<file path="config.mk">
export PLATFORM = ihp-sg13g2
export DESIGN_NAME = frame_sequencer
export DESIGN_NICKNAME = d
export VERILOG_FILES = /design/src/rtl/frame_sequencer.sv
export SDC_FILE = /design/constraint.sdc
export NUM_CORES = 1
export LEC_CHECK = 0
export BUFFER_PORTS_ARGS = -buffer_cell sg13g2_buf_4
export CAP_MARGIN = 15
export CORE_ASPECT_RATIO = 0.9
export CORE_UTILIZATION = 35
export DETAILED_ROUTE_END_ITERATION = 10
export PLACE_DENSITY = 0.7
export RECOVER_POWER = 100
export SYNTH_ARGS = -nofsm -noshare
export SYNTH_HDL_FRONTEND = slang
export SYNTH_SLANG_ARGS = --single-unit
</file>
<file path="constraint.sdc">
create_clock -name clock -period 2.21 [get_ports clock]
set_input_delay 0.1105 -clock clock [delete_from_list [all_inputs] [get_ports clock]]
set_output_delay 0.1105 -clock clock [all_outputs]
set_load 0.02 [all_outputs]
</file>
<file path="src/rtl/frame_sequencer.sv">
// frame_sequencer
//   Per-frame control sequencer. Captures a pose (x, y, angle) either from
//   three manual key presses or, in auto mode, directly from pose_*, then runs
//   three client stages in turn: level loader (LL), draw grid (DG) and
//   raytracer (RT). Each stage gets a one-cycle start pulse and is awaited
//   through its done input. The shared grid port is muxed to whichever
//   client's WAIT_* state is active.
//
// Ports
//   clock, reset            sole clock; synchronous active-high reset
//   key_n[2:0]              active-low load keys (0 = X, 1 = Y, 2 = angle)
//   data                    manual pose data
//   auto_mode               1 = run frames back-to-back using pose_*
//   pose_x/pose_y/pose_angle auto-mode pose
//   level                   level select; auto mode skips LL while unchanged
//   ll/dg/rt_start          one-cycle stage start pulses (combinational)
//   ll/dg/rt_done           stage done, level-sampled in matching WAIT_*
//   ll_gx/gy/gin/gwrite     level-loader grid port (read/write)
//   dg_gx/gy, rt_gx/gy      read-only client grid addresses
//   grid_x/y/in/write       muxed grid port (combinational)
//   x, y, angle             registered pose
//   frame_done              one-cycle pulse per completed frame
//   frame_count             completed frames, wraps 255 -> 0
//   busy                    high in any START_*/WAIT_* stage state
//   timeout_err             sticky stage watchdog flag
//   state_dbg               current state encoding
//
// Build option
//   FRAME_SEQUENCER_TIMEOUT_EN  enables the per-stage watchdog; a stage that
//   stays busy for TIMEOUT_CYCLES cycles sets timeout_err and the frame is
//   abandoned via DONE without being counted. Undefined: timeout_err = 0 and
//   stages are awaited indefinitely.

module frame_sequencer #(
  parameter int unsigned DATA_WIDTH     = 14,
  parameter int unsigned X_WIDTH        = 14,
  parameter int unsigned Y_WIDTH        = 13,
  parameter int unsigned ANGLE_WIDTH    = 8,
  parameter int unsigned GX_WIDTH       = 6,
  parameter int unsigned GY_WIDTH       = 5,
  parameter int unsigned CELL_WIDTH     = 3,
  parameter int unsigned TIMEOUT_CYCLES = 2**20
) (
  input  logic                   clock,
  input  logic                   reset,
  input  logic [2:0]             key_n,
  input  logic [DATA_WIDTH-1:0]  data,
  input  logic                   auto_mode,
  input  logic [X_WIDTH-1:0]     pose_x,
  input  logic [Y_WIDTH-1:0]     pose_y,
  input  logic [ANGLE_WIDTH-1:0] pose_angle,
  input  logic [1:0]             level,
  output logic                   ll_start,
  output logic                   dg_start,
  output logic                   rt_start,
  input  logic                   ll_done,
  input  logic                   dg_done,
  input  logic                   rt_done,
  input  logic [GX_WIDTH-1:0]    ll_gx,
  input  logic [GY_WIDTH-1:0]    ll_gy,
  input  logic [CELL_WIDTH-1:0]  ll_gin,
  input  logic                   ll_gwrite,
  input  logic [GX_WIDTH-1:0]    dg_gx,
  input  logic [GY_WIDTH-1:0]    dg_gy,
  input  logic [GX_WIDTH-1:0]    rt_gx,
  input  logic [GY_WIDTH-1:0]    rt_gy,
  output logic [GX_WIDTH-1:0]    grid_x,
  output logic [GY_WIDTH-1:0]    grid_y,
  output logic [CELL_WIDTH-1:0]  grid_in,
  output logic                   grid_write,
  output logic [X_WIDTH-1:0]     x,
  output logic [Y_WIDTH-1:0]     y,
  output logic [ANGLE_WIDTH-1:0] angle,
  output logic                   frame_done,
  output logic [7:0]             frame_count,
  output logic                   busy,
  output logic                   timeout_err,
  output logic [3:0]             state_dbg
);

  if (X_WIDTH > DATA_WIDTH || Y_WIDTH > DATA_WIDTH || ANGLE_WIDTH > DATA_WIDTH ||
      TIMEOUT_CYCLES == 0) begin : g_param_check
    $error("frame_sequencer: pose widths must fit DATA_WIDTH and TIMEOUT_CYCLES must be nonzero");
  end

  typedef enum logic [3:0] {
    WAIT_X   = 4'd0,
    LOAD_X   = 4'd1,
    WAIT_Y   = 4'd2,
    LOAD_Y   = 4'd3,
    WAIT_A   = 4'd4,
    LOAD_A   = 4'd5,
    START_LL = 4'd6,
    WAIT_LL  = 4'd7,
    START_DG = 4'd8,
    WAIT_DG  = 4'd9,
    START_RT = 4'd10,
    WAIT_RT  = 4'd11,
    DONE     = 4'd12
  } state_t;

  state_t                 r_state;
  state_t                 w_next;
  state_t                 w_auto_first;
  logic [X_WIDTH-1:0]     r_x;
  logic [Y_WIDTH-1:0]     r_y;
  logic [ANGLE_WIDTH-1:0] r_angle;
  logic                   r_frame_done;
  logic [7:0]             r_frame_count;
  logic                   r_busy;
  logic [1:0]             r_level;
  logic                   r_level_vld;
  logic                   w_in_wait;
  logic                   w_in_start;
  logic                   w_stage_done;
  logic                   w_timeout;

  // Auto frames skip the level loader while the requested level matches the
  // one held by the last level load that actually completed.
  assign w_auto_first = (r_level_vld && (level == r_level)) ? START_DG : START_LL;

  assign w_in_wait  = (r_state == WAIT_LL) || (r_state == WAIT_DG) || (r_state == WAIT_RT);
  assign w_in_start = (r_state == START_LL) || (r_state == START_DG) || (r_state == START_RT);

  always_comb begin
    w_stage_done = 1'b0;
    case (r_state)
      WAIT_LL: w_stage_done = ll_done;
      WAIT_DG: w_stage_done = dg_done;
      WAIT_RT: w_stage_done = rt_done;
      default: w_stage_done = 1'b0;
    endcase
  end

`ifdef FRAME_SEQUENCER_TIMEOUT_EN
  localparam int unsigned CNT_W = $clog2(TIMEOUT_CYCLES + 1);

  logic [CNT_W-1:0] r_wd_cnt;
  logic             r_timeout_err;

  // Counter is zero on the first cycle of every WAIT_* state because each one
  // is entered only from its START_* state.
  assign w_timeout = w_in_wait && !w_stage_done &&
                     (r_wd_cnt == CNT_W'(TIMEOUT_CYCLES - 1));

  always_ff @(posedge clock) begin
    if (reset) begin
      r_wd_cnt      <= '0;
      r_timeout_err <= 1'b0;
    end else begin
      if (w_in_start) begin
        r_wd_cnt <= '0;
      end else if (w_in_wait) begin
        r_wd_cnt <= r_wd_cnt + 1'b1;
      end
      if (w_timeout) begin
        r_timeout_err <= 1'b1;
      end
    end
  end

  assign timeout_err = r_timeout_err;
`else
  assign w_timeout   = 1'b0;
  assign timeout_err = 1'b0;
`endif

  // State register
  always_ff @(posedge clock) begin
    if (reset) begin
      r_state <= WAIT_X;
    end else begin
      r_state <= w_next;
    end
  end

  // Next-state logic
  always_comb begin
    w_next = r_state;
    case (r_state)
      WAIT_X: begin
        if (auto_mode)       w_next = w_auto_first;
        else if (!key_n[0])  w_next = LOAD_X;
      end
      LOAD_X:   w_next = WAIT_Y;
      WAIT_Y:   if (!key_n[1]) w_next = LOAD_Y;
      LOAD_Y:   w_next = WAIT_A;
      WAIT_A:   if (!key_n[2]) w_next = LOAD_A;
      LOAD_A:   w_next = START_LL;
      START_LL: w_next = WAIT_LL;
      WAIT_LL: begin
        if (ll_done)        w_next = START_DG;
        else if (w_timeout) w_next = DONE;
      end
      START_DG: w_next = WAIT_DG;
      WAIT_DG: begin
        if (dg_done)        w_next = START_RT;
        else if (w_timeout) w_next = DONE;
      end
      START_RT: w_next = WAIT_RT;
      WAIT_RT: begin
        if (rt_done || w_timeout) w_next = DONE;
      end
      DONE:     w_next = auto_mode ? w_auto_first : WAIT_X;
      default:  w_next = WAIT_X;
    endcase
  end

  // Combinational outputs: start pulses and grid-port ownership
  always_comb begin
    ll_start   = (r_state == START_LL);
    dg_start   = (r_state == START_DG);
    rt_start   = (r_state == START_RT);
    grid_x     = '0;
    grid_y     = '0;
    grid_in    = '0;
    grid_write = 1'b0;
    case (r_state)
      WAIT_LL: begin
        grid_x     = ll_gx;
        grid_y     = ll_gy;
        grid_in    = ll_gin;
        grid_write = ll_gwrite;
      end
      WAIT_DG: begin
        grid_x = dg_gx;
        grid_y = dg_gy;
      end
      WAIT_RT: begin
        grid_x = rt_gx;
        grid_y = rt_gy;
      end
      default: ;
    endcase
  end

  // Registered outputs and datapath
  always_ff @(posedge clock) begin
    if (reset) begin
      r_x           <= '0;
      r_y           <= '0;
      r_angle       <= '0;
      r_frame_done  <= 1'b0;
      r_frame_count <= '0;
      r_busy        <= 1'b0;
      r_level       <= '0;
      r_level_vld   <= 1'b0;
    end else begin
      // frame_done/frame_count update on the edge into DONE, so the pulse
      // coincides with the DONE state; a watchdog exit never reaches here.
      r_frame_done <= (r_state == WAIT_RT) && rt_done;
      if ((r_state == WAIT_RT) && rt_done) begin
        r_frame_count <= r_frame_count + 8'd1;
      end

      r_busy <= (w_next == START_LL) || (w_next == WAIT_LL) ||
                (w_next == START_DG) || (w_next == WAIT_DG) ||
                (w_next == START_RT) || (w_next == WAIT_RT);

      if (r_state == LOAD_X) r_x     <= data[X_WIDTH-1:0];
      if (r_state == LOAD_Y) r_y     <= data[Y_WIDTH-1:0];
      if (r_state == LOAD_A) r_angle <= data[ANGLE_WIDTH-1:0];
      if (auto_mode && ((r_state == WAIT_X) || (r_state == DONE))) begin
        r_x     <= pose_x;
        r_y     <= pose_y;
        r_angle <= pose_angle;
      end

      if ((r_state == WAIT_LL) && ll_done) begin
        r_level     <= level;
        r_level_vld <= 1'b1;
      end
    end
  end

  assign x           = r_x;
  assign y           = r_y;
  assign angle       = r_angle;
  assign frame_done  = r_frame_done;
  assign frame_count = r_frame_count;
  assign busy        = r_busy;
  assign state_dbg   = r_state;

endmodule

</file>
==> results of run 1 <==
-- cells in the mapped netlist (all sizes together), types with 5 or more instances --
library cell | count | area share [%]
nor2b | 8 | 1.2
inv | 38 | 3.4
nor2 | 53 | 6.4
dfrbpq | 52 | 42
xnor2 | 5 | 1.2
and3 | 34 | 7.1
nand3 | 5 | 0.74
buf | 37 | 7.3
nor3 | 70 | 11
and2 | 10 | 1.5
a22oi | 15 | 2.7
nand2 | 31 | 3.7
a21oi | 42 | 6.2
-- through the flow --
stage | instance area [µm²] | setup WS [ns] | hold slack, ns | total power (W)
2_1_floorplan | 6472 | 1.166 | 0.2168 | 0.002663
5_1_grt | 8497 | 0.2995 | 0.08494 | 0.003803
4_1_cts | 8983 | 0.6297 | 0.09012 | 0.003788
6_report | 8497 | 0.4510 | 0.1018 | 0.003580
3_3_place_gp | 8749 | 0.7873 | 0.2785 | 0.003217
3_5_place_dp | 8749 | 0.6639 | 0.2804 | 0.003242
-- flip-flops by register name, indices dropped and copies added, names as in the netlist --
register     cells
r_level          2
frame_done       1
y               13
r_level_vld      1
angle            8
frame_count      8
state_dbg        4
busy             1
x               14
-- logic make-up (layout without fill, tap and decap cells) --
family | after synthesis | in the layout | share of synthesized area (%)
compound gates | 63 | 63 | 9.953
xor+xnor | 8 | 8 | 1.903
buf+inv | 75 | 263 | 10.68
flops | 52 | 52 | 41.75
mux | 4 | 4 | 1.190
other cells | 2 | 53 | 0.2379
simple gates | 227 | 227 | 34.29
-- report_power, final --
| group | switching, W | internal (W) | total [W] |
|---|---|---|---|
| Clock | 0.000233 | 0.000305 | 0.000539 |
| Sequential | 0.0000967 | 0.00164 | 0.00174 |
| Combinational | 0.000815 | 0.000487 | 0.00130 |
-- worst max-delay path by stage --
stage | slack, ns | endpoint | startpoint | cells after the start
floorplan | 1.17 | frame_count[6] | state_dbg[3] | 4
global placement | 0.79 | x[9] | state_dbg[3] | 7
detailed placement | 0.66 | x[7] | state_dbg[2] | 7
CTS | 0.63 | grid_x[5] | state_dbg[1] | 7
global route | 0.30 | grid_x[3] | state_dbg[1] | 7
finish | 0.45 | grid_x[3] | state_dbg[1] | 7
-- cell type report --
cell class | count | area [µm²] | share of cell area (%)
timing repair buffer | 212 | 2264 | 26.65
clock buffer | 9 | 212.3 | 2.498
sequential | 52 | 2547 | 29.98
clock inverter | 4 | 21.77 | 0.2562
inverter | 38 | 206.8 | 2.434
tie | 53 | 384.7 | 4.527
multi-input combinational | 302 | 2859 | 33.65
-- routing by layer --
metal	track usage [%]	share of wire, %	wire, µm
Metal3	12.10	41	7155
Metal4	0	1.7	302
Metal2	22.15	57	9903
Metal5	0	0	0
==> impl_metrics.yaml, run 1 <==
critical_path:
  rr_worst_depth: 7
  r2r_start: "state_dbg[2]"
  path_class: "register to output pin"
  end_kind: "output pin"
  critPathMaxStageDelay_ns: 0.33
  cp_slowest_cell: "nor2_1"
  crit_path_max_fanout: 8
  cp.required_ns: 2.10
  r2r_slack_ns: 0.64
  cp_data_arrival_time_ns: 1.65
  regToRegEndpoint: "x[7]"
  path_cells: "buf_1 > nand2_1 > nor2_1 > buf_1 > nand2_1 > nand2_1 > buf_1"
  start_kind: "register"
  critPathTopFamily: "simple AND/OR/NAND/NOR gates"
  crit_buf_inv: 3
hold_path:
  min_delay_worst_endpoint: "angle[4]"
  min_from: "reset"
  hp-class: "input pin to register"
  hold_depth: 2
timing:
  fin_skew_ns: 0.001522
  fmax_mhz: 568.5
  min_period_ns: 1.759
  rsz0062_at_grt: "no"
  setup_viol: 0
  max_slew.worst_pin.slew_ns: 0.3331
  post-route-period-util_pct: 79.59
  fin_setup_tns_ns: 0
  slew_viol_final: 0
  maxSlewHeadroom_pct: 86.72
  finalHoldViolCount: 0
  fanout_violations: 0
detailed_routing:
  wirelength_um: 17360
  drtIter0Drc: 223
  first_pass_iters: 4
  final_antenna_net_count: 0
  vias: 3613
  routedWlPerCell_um: 25.91
  drc_errors: 0
  viasPerCell: 5.393
final_layout:
  fin_util_pct: 50.64
  final_common_cell: "buf_1"
  antenna_cells: 0
  n_fill_cell: 1031
  most-common-layout-cells: "112 x buf_1, 100 x buf_4, 69 x nor3_1"
  fin_cells: 670
  nNetsFinal: 765
  area_growth_pct: 39.25
  drive_above_1_share_pct: 16.57
floorplanning:
  top_level_ports: 165
  rows: 32
  core_area_um2: 16780
  fp.dieH_um: 160.3
  die_w_um: 174.2
  taps: 0
  die_area_um2: 27910
  start_util_pct: 36.36
run_status:
  status: "complete, no violations"
global_route:
  grt_max_degree: 9
  grt_antenna_before_repair: 0
  grt_usage_pct: 8.256
  grt_pass1_wl_um: 25920
  grt_pass1_vias: 3748
  gr-total-overflow: 0
power:
  max-vdd-ir-drop_v: 0.01121
  leakagePower_nw: 561.0
  power.density_nw_per_um2: 421.4
clock_network:
  clockBufferDepth: 2
  cts_resized: 0
  cts_setup_buffers: 0
  cts_max_level: 3
  cts.sinks: 52
  cts.reportedPaths.clkPinSlew_ns: 0.03
  cts_tree: "done"
  clk_latency_ns: 0.17
  cts_root_buf: "buf_8"
  ctsHoldBuffers: 0
  cts_buffers: 9
synth:
  yosys_warnings: 1
  ys_ff_latch: 52
  synth_area_um2: 6102
  avgSynthCellArea_um2: 14.16
  synth_cell_types: 34
  synthCells: 431
  synth_ff_type: "dfrbpq_1"
  yosysSeqAreaShare_pct: 41.75
placed_design:
  portBuffers: 163
  dp_hpwl_um: 14990
  place.gp.congestion: 0.5252
  place_inst: 657
job:
  max_cap_viol_count: 0
Power figures use the tool's default switching activity.
==> run 2: changes to the inputs <==
==> constraint.sdc (replaced) <==
create_clock -name clock -period 1.75 [get_ports clock]
set_input_delay 0.0875 -clock clock [delete_from_list [all_inputs] [get_ports clock]]
set_output_delay 0.0875 -clock clock [all_outputs]
set_load 0.02 [all_outputs]
==> run 2 against run 1 <==
Against the previous run:
- clock-buffer cell count unchanged
- power grew 27%
- clock power rose by 30%
- via count grew 1.5%
- design area increased by 0.17%
- routed wire length rose by 0.96%
- global-route usage up 0.16 points
- sequential share of layout area shrank 0.051 points
- setup slack got worse by 0.25 ns
- sequential cell count unchanged
==> impl_metrics.yaml, run 2 (synthesis results as in run 1) <==
timing:
  fmax_mhz: 644.0
  fanout_violations: 0
  maxSlewHeadroom_pct: 88.33
  post-route-period-util_pct: 88.73
  rsz0062_at_grt: "no"
  finalHoldViolCount: 0
  fin_skew_ns: 0.002127
  min_period_ns: 1.553
  setup_viol: 0
  setup_slack_ns: 0.1973
  fin_setup_tns_ns: 0
  slew_viol_final: 0
  max_slew.worst_pin.slew_ns: 0.2927
  holdWs_ns: 0.07497
final_layout:
  multi_input_area_um2: 2874
  fin_util_pct: 50.72
  largest_register_ffs: 14
  n_fill_cell: 1047
  final_common_cell: "buf_1"
  nNetsFinal: 768
  area_growth_pct: 39.49
  most-common-layout-cells: "118 x buf_1, 97 x buf_4, 69 x nor3_1"
  drive_above_1_share_pct: 16.49
  seq_area_um2: 2547
  antenna_cells: 0
  final_cell_area_um2: 8511
critical_path:
  crit_buf_inv: 3
  r2r_slack_ns: 0.29
  critPathMaxStageDelay_ns: 0.26
  critPathTopFamily: "buffers and inverters"
  start_kind: "register"
  cp_data_arrival_time_ns: 1.47
  path_common_cell: "buf_1"
  end_kind: "output pin"
  crit_path_max_fanout: 8
  rr_worst_depth: 7
  cp_slowest_cell: "nor2_1"
  regToRegEndpoint: "x[2]"
  path_cells: "buf_1 > nand2_2 > nor2_1 > buf_1 > a22oi_1 > nand2_1 > buf_1"
  path_class: "register to output pin"
  cp.required_ns: 1.66
  r2r_start: "state_dbg[0]"
detailed_routing:
  final_antenna_net_count: 0
  wirelength_um: 17530
  viasPerCell: 5.447
  first_pass_iters: 5
  drc_errors: 0
  routedWlPerCell_um: 26.04
  drtIter0Drc: 322
  vias: 3666
placed_design:
  post-place-ws_ns: 0.3595
  dp_hpwl_um: 14940
  place.gp.congestion: 0.5176
  dpl-instance-area_um2: 8771
  portBuffers: 163
global_route:
  grt_pass1_vias: 3808
  grt_max_degree: 9
  grt_usage_pct: 8.411
  grt_pass1_wl_um: 26550
  grt_antenna_before_repair: 0
  gr-total-overflow: 0
floorplanning:
  start_util_pct: 36.36
  taps: 0
  core_area_um2: 16780
  die_area_um2: 27910
  top_level_ports: 165
  fp.dieH_um: 160.3
  die_w_um: 174.2
  rows: 32
clock_network:
  clockBufferDepth: 2
  cts_max_level: 3
  cts_root_buf: "buf_8"
  cts_setup_buffers: 0
  cts_resized: 0
  clk_latency_ns: 0.18
  cts_tree: "done"
  ctsHoldBuffers: 0
  cts_buffers: 9
  cts.sinks: 52
  cts.reportedPaths.clkPinSlew_ns: 0.03
hold_path:
  min_from: "reset"
  hp-class: "input pin to register"
  min_delay_worst_endpoint: "y[2]"
  hold_depth: 2
power:
  power.density_nw_per_um2: 535.0
  leakagePower_nw: 553.2
  max-vdd-ir-drop_v: 0.006532
run_status:
  status: "complete, no violations"
job:
  max_cap_viol_count: 0
[run 2: changes by cell type in the layout (fill, tap and decap cells not counted)]
cell      delta
nand2_1      -1
buf_4        -3
nand2b_1     -2
nand2_2      +1
nand2b_2     +2
buf_1        +6
[run 2: layout make-up]
cell class / instances / share of cell area (%)
Clock buffer: 9 / 2.494
Clock inverter: 4 / 0.2558
Inverter: 38 / 2.430
Multi-Input combinational cell: 302 / 33.77
Sequential cell: 52 / 29.93
Tie cell: 53 / 4.519
Timing Repair Buffer: 215 / 26.60
[run 2: report_power, final]
group / total, W / internal, W / switching, W
clock: 0.000699 / 0.000386 / 0.000313
sequential: 0.00219 / 0.00207 / 0.000114
combinational: 0.00167 / 0.000622 / 0.00105
total: 0.00455 / 0.00308 / 0.00147
[run 2: worst reg2reg max path, delay by kind of cell (launching register included)]
kind,cells,stage delay (ns)
and+or+nand+nor,4,0.61
DFF,1,0.17
buffers and inverters,3,0.53
[run 2: worst max path at each step]
stage / endpoint / cells after the start / slack (ns) / from
final: grid_x[3] / 7 / 0.20 / state_dbg[1]
after global routing: grid_x[3] / 7 / 0.05 / state_dbg[1]
after CTS: grid_x[3] / 7 / 0.19 / state_dbg[1]
after detailed placement: x[2] / 7 / 0.36 / state_dbg[0]
after global placement: grid_x[1] / 7 / 0.42 / state_dbg[1]
after floorplan: frame_count[6] / 4 / 0.71 / state_dbg[3]
[run 2: metrics by stage]
stage	power, W	instances
floorplan	0.003362	482
global placement	0.004065	660
detailed placement	0.004110	660
CTS	0.004817	673
global route	0.004838	673
finish	0.004554	673
[run 2: layer usage]
metal	track usage [%]	vias up	wire, µm
Metal3	12.54	104	7358
Metal5	0	-	19
Metal1	-	1916	-
Metal2	22.06	1640	9636
Metal4	0.2117	6	512
==> run 3: changes to the inputs <==
==> constraint.sdc (replaced) <==
create_clock -name clock -period 1.75 [get_ports clock]
set_input_delay 0.2625 -clock clock [delete_from_list [all_inputs] [get_ports clock]]
set_output_delay 0.2625 -clock clock [all_outputs]
set_load 0.02 [all_outputs]
==> run 3 against run 2 <==
Against the previous run:
- design area rose by 0.66%
- utilization rose by 0.34 points
- cell count did not move
- critical path depth fell by 1
- critical endpoint is now grid_in[2]
- largest cell class unchanged
- highest routed layer unchanged
==> impl_metrics.yaml, run 3 (synthesis results as in run 1) <==
run_status:
  status: "complete, no violations"
timing:
  finalHoldViolCount: 0
  post-route-period-util_pct: 91.08
  fin_setup_tns_ns: 0
  setup_viol: 0
  maxSlewHeadroom_pct: 87.43
  fmax_mhz: 627.4
  holdWs_ns: 0.2668
  fanout_violations: 0
  max_slew.worst_pin.slew_ns: 0.3152
  fin_skew_ns: 0.003466
  slew_viol_final: 0
  rsz0062_at_grt: "no"
  min_period_ns: 1.594
final_layout:
  most-common-layout-cells: "110 x buf_1, 103 x buf_4, 69 x nor3_1"
  fin_util_pct: 51.06
  n_fill_cell: 1036
  largest_register_ffs: 14
  area_growth_pct: 40.41
  fin_cells: 673
  final_common_cell: "buf_1"
  nNetsFinal: 768
  drive_above_1_share_pct: 17.53
  antenna_cells: 0
floorplanning:
  rows: 32
  taps: 0
  die_area_um2: 27910
  die_w_um: 174.2
  fp.dieH_um: 160.3
  core_area_um2: 16780
  start_util_pct: 36.36
  top_level_ports: 165
clock_network:
  clk_latency_ns: 0.18
  cts_tree: "done"
  ctsHoldBuffers: 0
  clockBufferDepth: 2
  cts_buffers: 9
  cts_resized: 0
  cts_max_level: 3
  cts.sinks: 52
  cts.reportedPaths.clkPinSlew_ns: 0.03
  cts_root_buf: "buf_8"
  cts_setup_buffers: 0
global_route:
  grt_usage_pct: 8.552
  gr-total-overflow: 0
  grt_pass1_vias: 3828
  grt_pass1_wl_um: 26960
  grt_antenna_before_repair: 0
  grt_max_degree: 9
hold_path:
  hp-class: "input pin to register"
  min_delay_worst_endpoint: "y[2]"
  min_from: "reset"
  hold_depth: 2
detailed_routing:
  route.metal4.wl_um: 420
  final_antenna_net_count: 0
  wirelength_um: 17630
  drtIter0Drc: 150
  first_pass_iters: 4
  routedWlPerCell_um: 26.20
  routedLengthmetal2_um: 9711
  vias: 3630
  drc_errors: 0
  viasPerCell: 5.394
  dr_wl_metal3_um: 7476
critical_path:
  start_kind: "register"
  regToRegEndpoint: "x[5]"
  cp.required_ns: 1.49
  path_class: "register to output pin"
  rr_worst_depth: 6
  r2r_slack_ns: 0.36
  cp_data_arrival_time_ns: 1.33
  end_kind: "output pin"
  r2r_start: "state_dbg[0]"
  crit_path_max_fanout: 8
power:
  leakagePower_nw: 553.0
  max-vdd-ir-drop_v: 0.005586
  power.density_nw_per_um2: 535.1
placed_design:
  portBuffers: 163
  dp_hpwl_um: 14960
  place_inst: 660
  place.gp.congestion: 0.5319
job:
  max_cap_viol_count: 0
## run 3: changes by cell type in the layout (fill, tap and decap cells not counted)
cell      before  now
buf_2          0    1
nand2b_2       2    1
buf_4         97  103
buf_1        118  110
nand2b_1       2    3
buf_8          9   10
## run 3: power by group
part / switching (W) / total, W / internal (W)
registers: 0.000116 / 0.00219 / 0.00207
logic: 0.00105 / 0.00169 / 0.000637
clock network: 0.000322 / 0.000708 / 0.000386
## run 3: metrics by stage
step	total power [W]	instance area (µm²)	setup slack, ns
floorplan	0.003362	6472	0.5690
global placement	0.004095	8789	0.4506
detailed placement	0.004121	8789	0.3862
CTS	0.004831	9023	0.1795
global route	0.004857	8568	0.03311
finish	0.004584	8568	0.1560
## run 3: critical path: stages, from the launching register on
cell      delay [ns]
dfrbpq_1        0.25
buf_1           0.15
nand2b_2        0.11
nor2_2          0.17
buf_1           0.22
and2_1          0.13
buf_1           0.13
## run 3: worst max-delay path by stage
stage                      end  slack (ns)         start
finish              grid_in[2]        0.16  state_dbg[2]
global route         grid_y[0]        0.03  state_dbg[2]
CTS                  grid_x[3]        0.18  state_dbg[2]
detailed placement   grid_x[3]        0.39  state_dbg[2]
global placement          y[8]        0.45  state_dbg[0]
floorplan            grid_x[0]        0.57  state_dbg[0]
## run 3: per-layer routing
metal / up-vias / share of wire (%) / track usage, %
Metal3: 76 / 42 / 12.93
Metal4: 2 / 2.4 / 0.1954
Metal1: 1919 / - / -
Metal2: 1633 / 55 / 22.21
Metal5: - / 0.14 / 0
## run 3: layout make-up
type                       count  area, µm²  share of cell area, %
clock buffer                   9      212.3                  2.478
multi-input combinational    302       2869                  33.48
inverter                      38      206.8                  2.414
sequential                    52       2547                  29.73
timing repair buffer         215       2326                  27.15
tie                           53      384.7                  4.490
clock inverter                 4      21.77                 0.2541
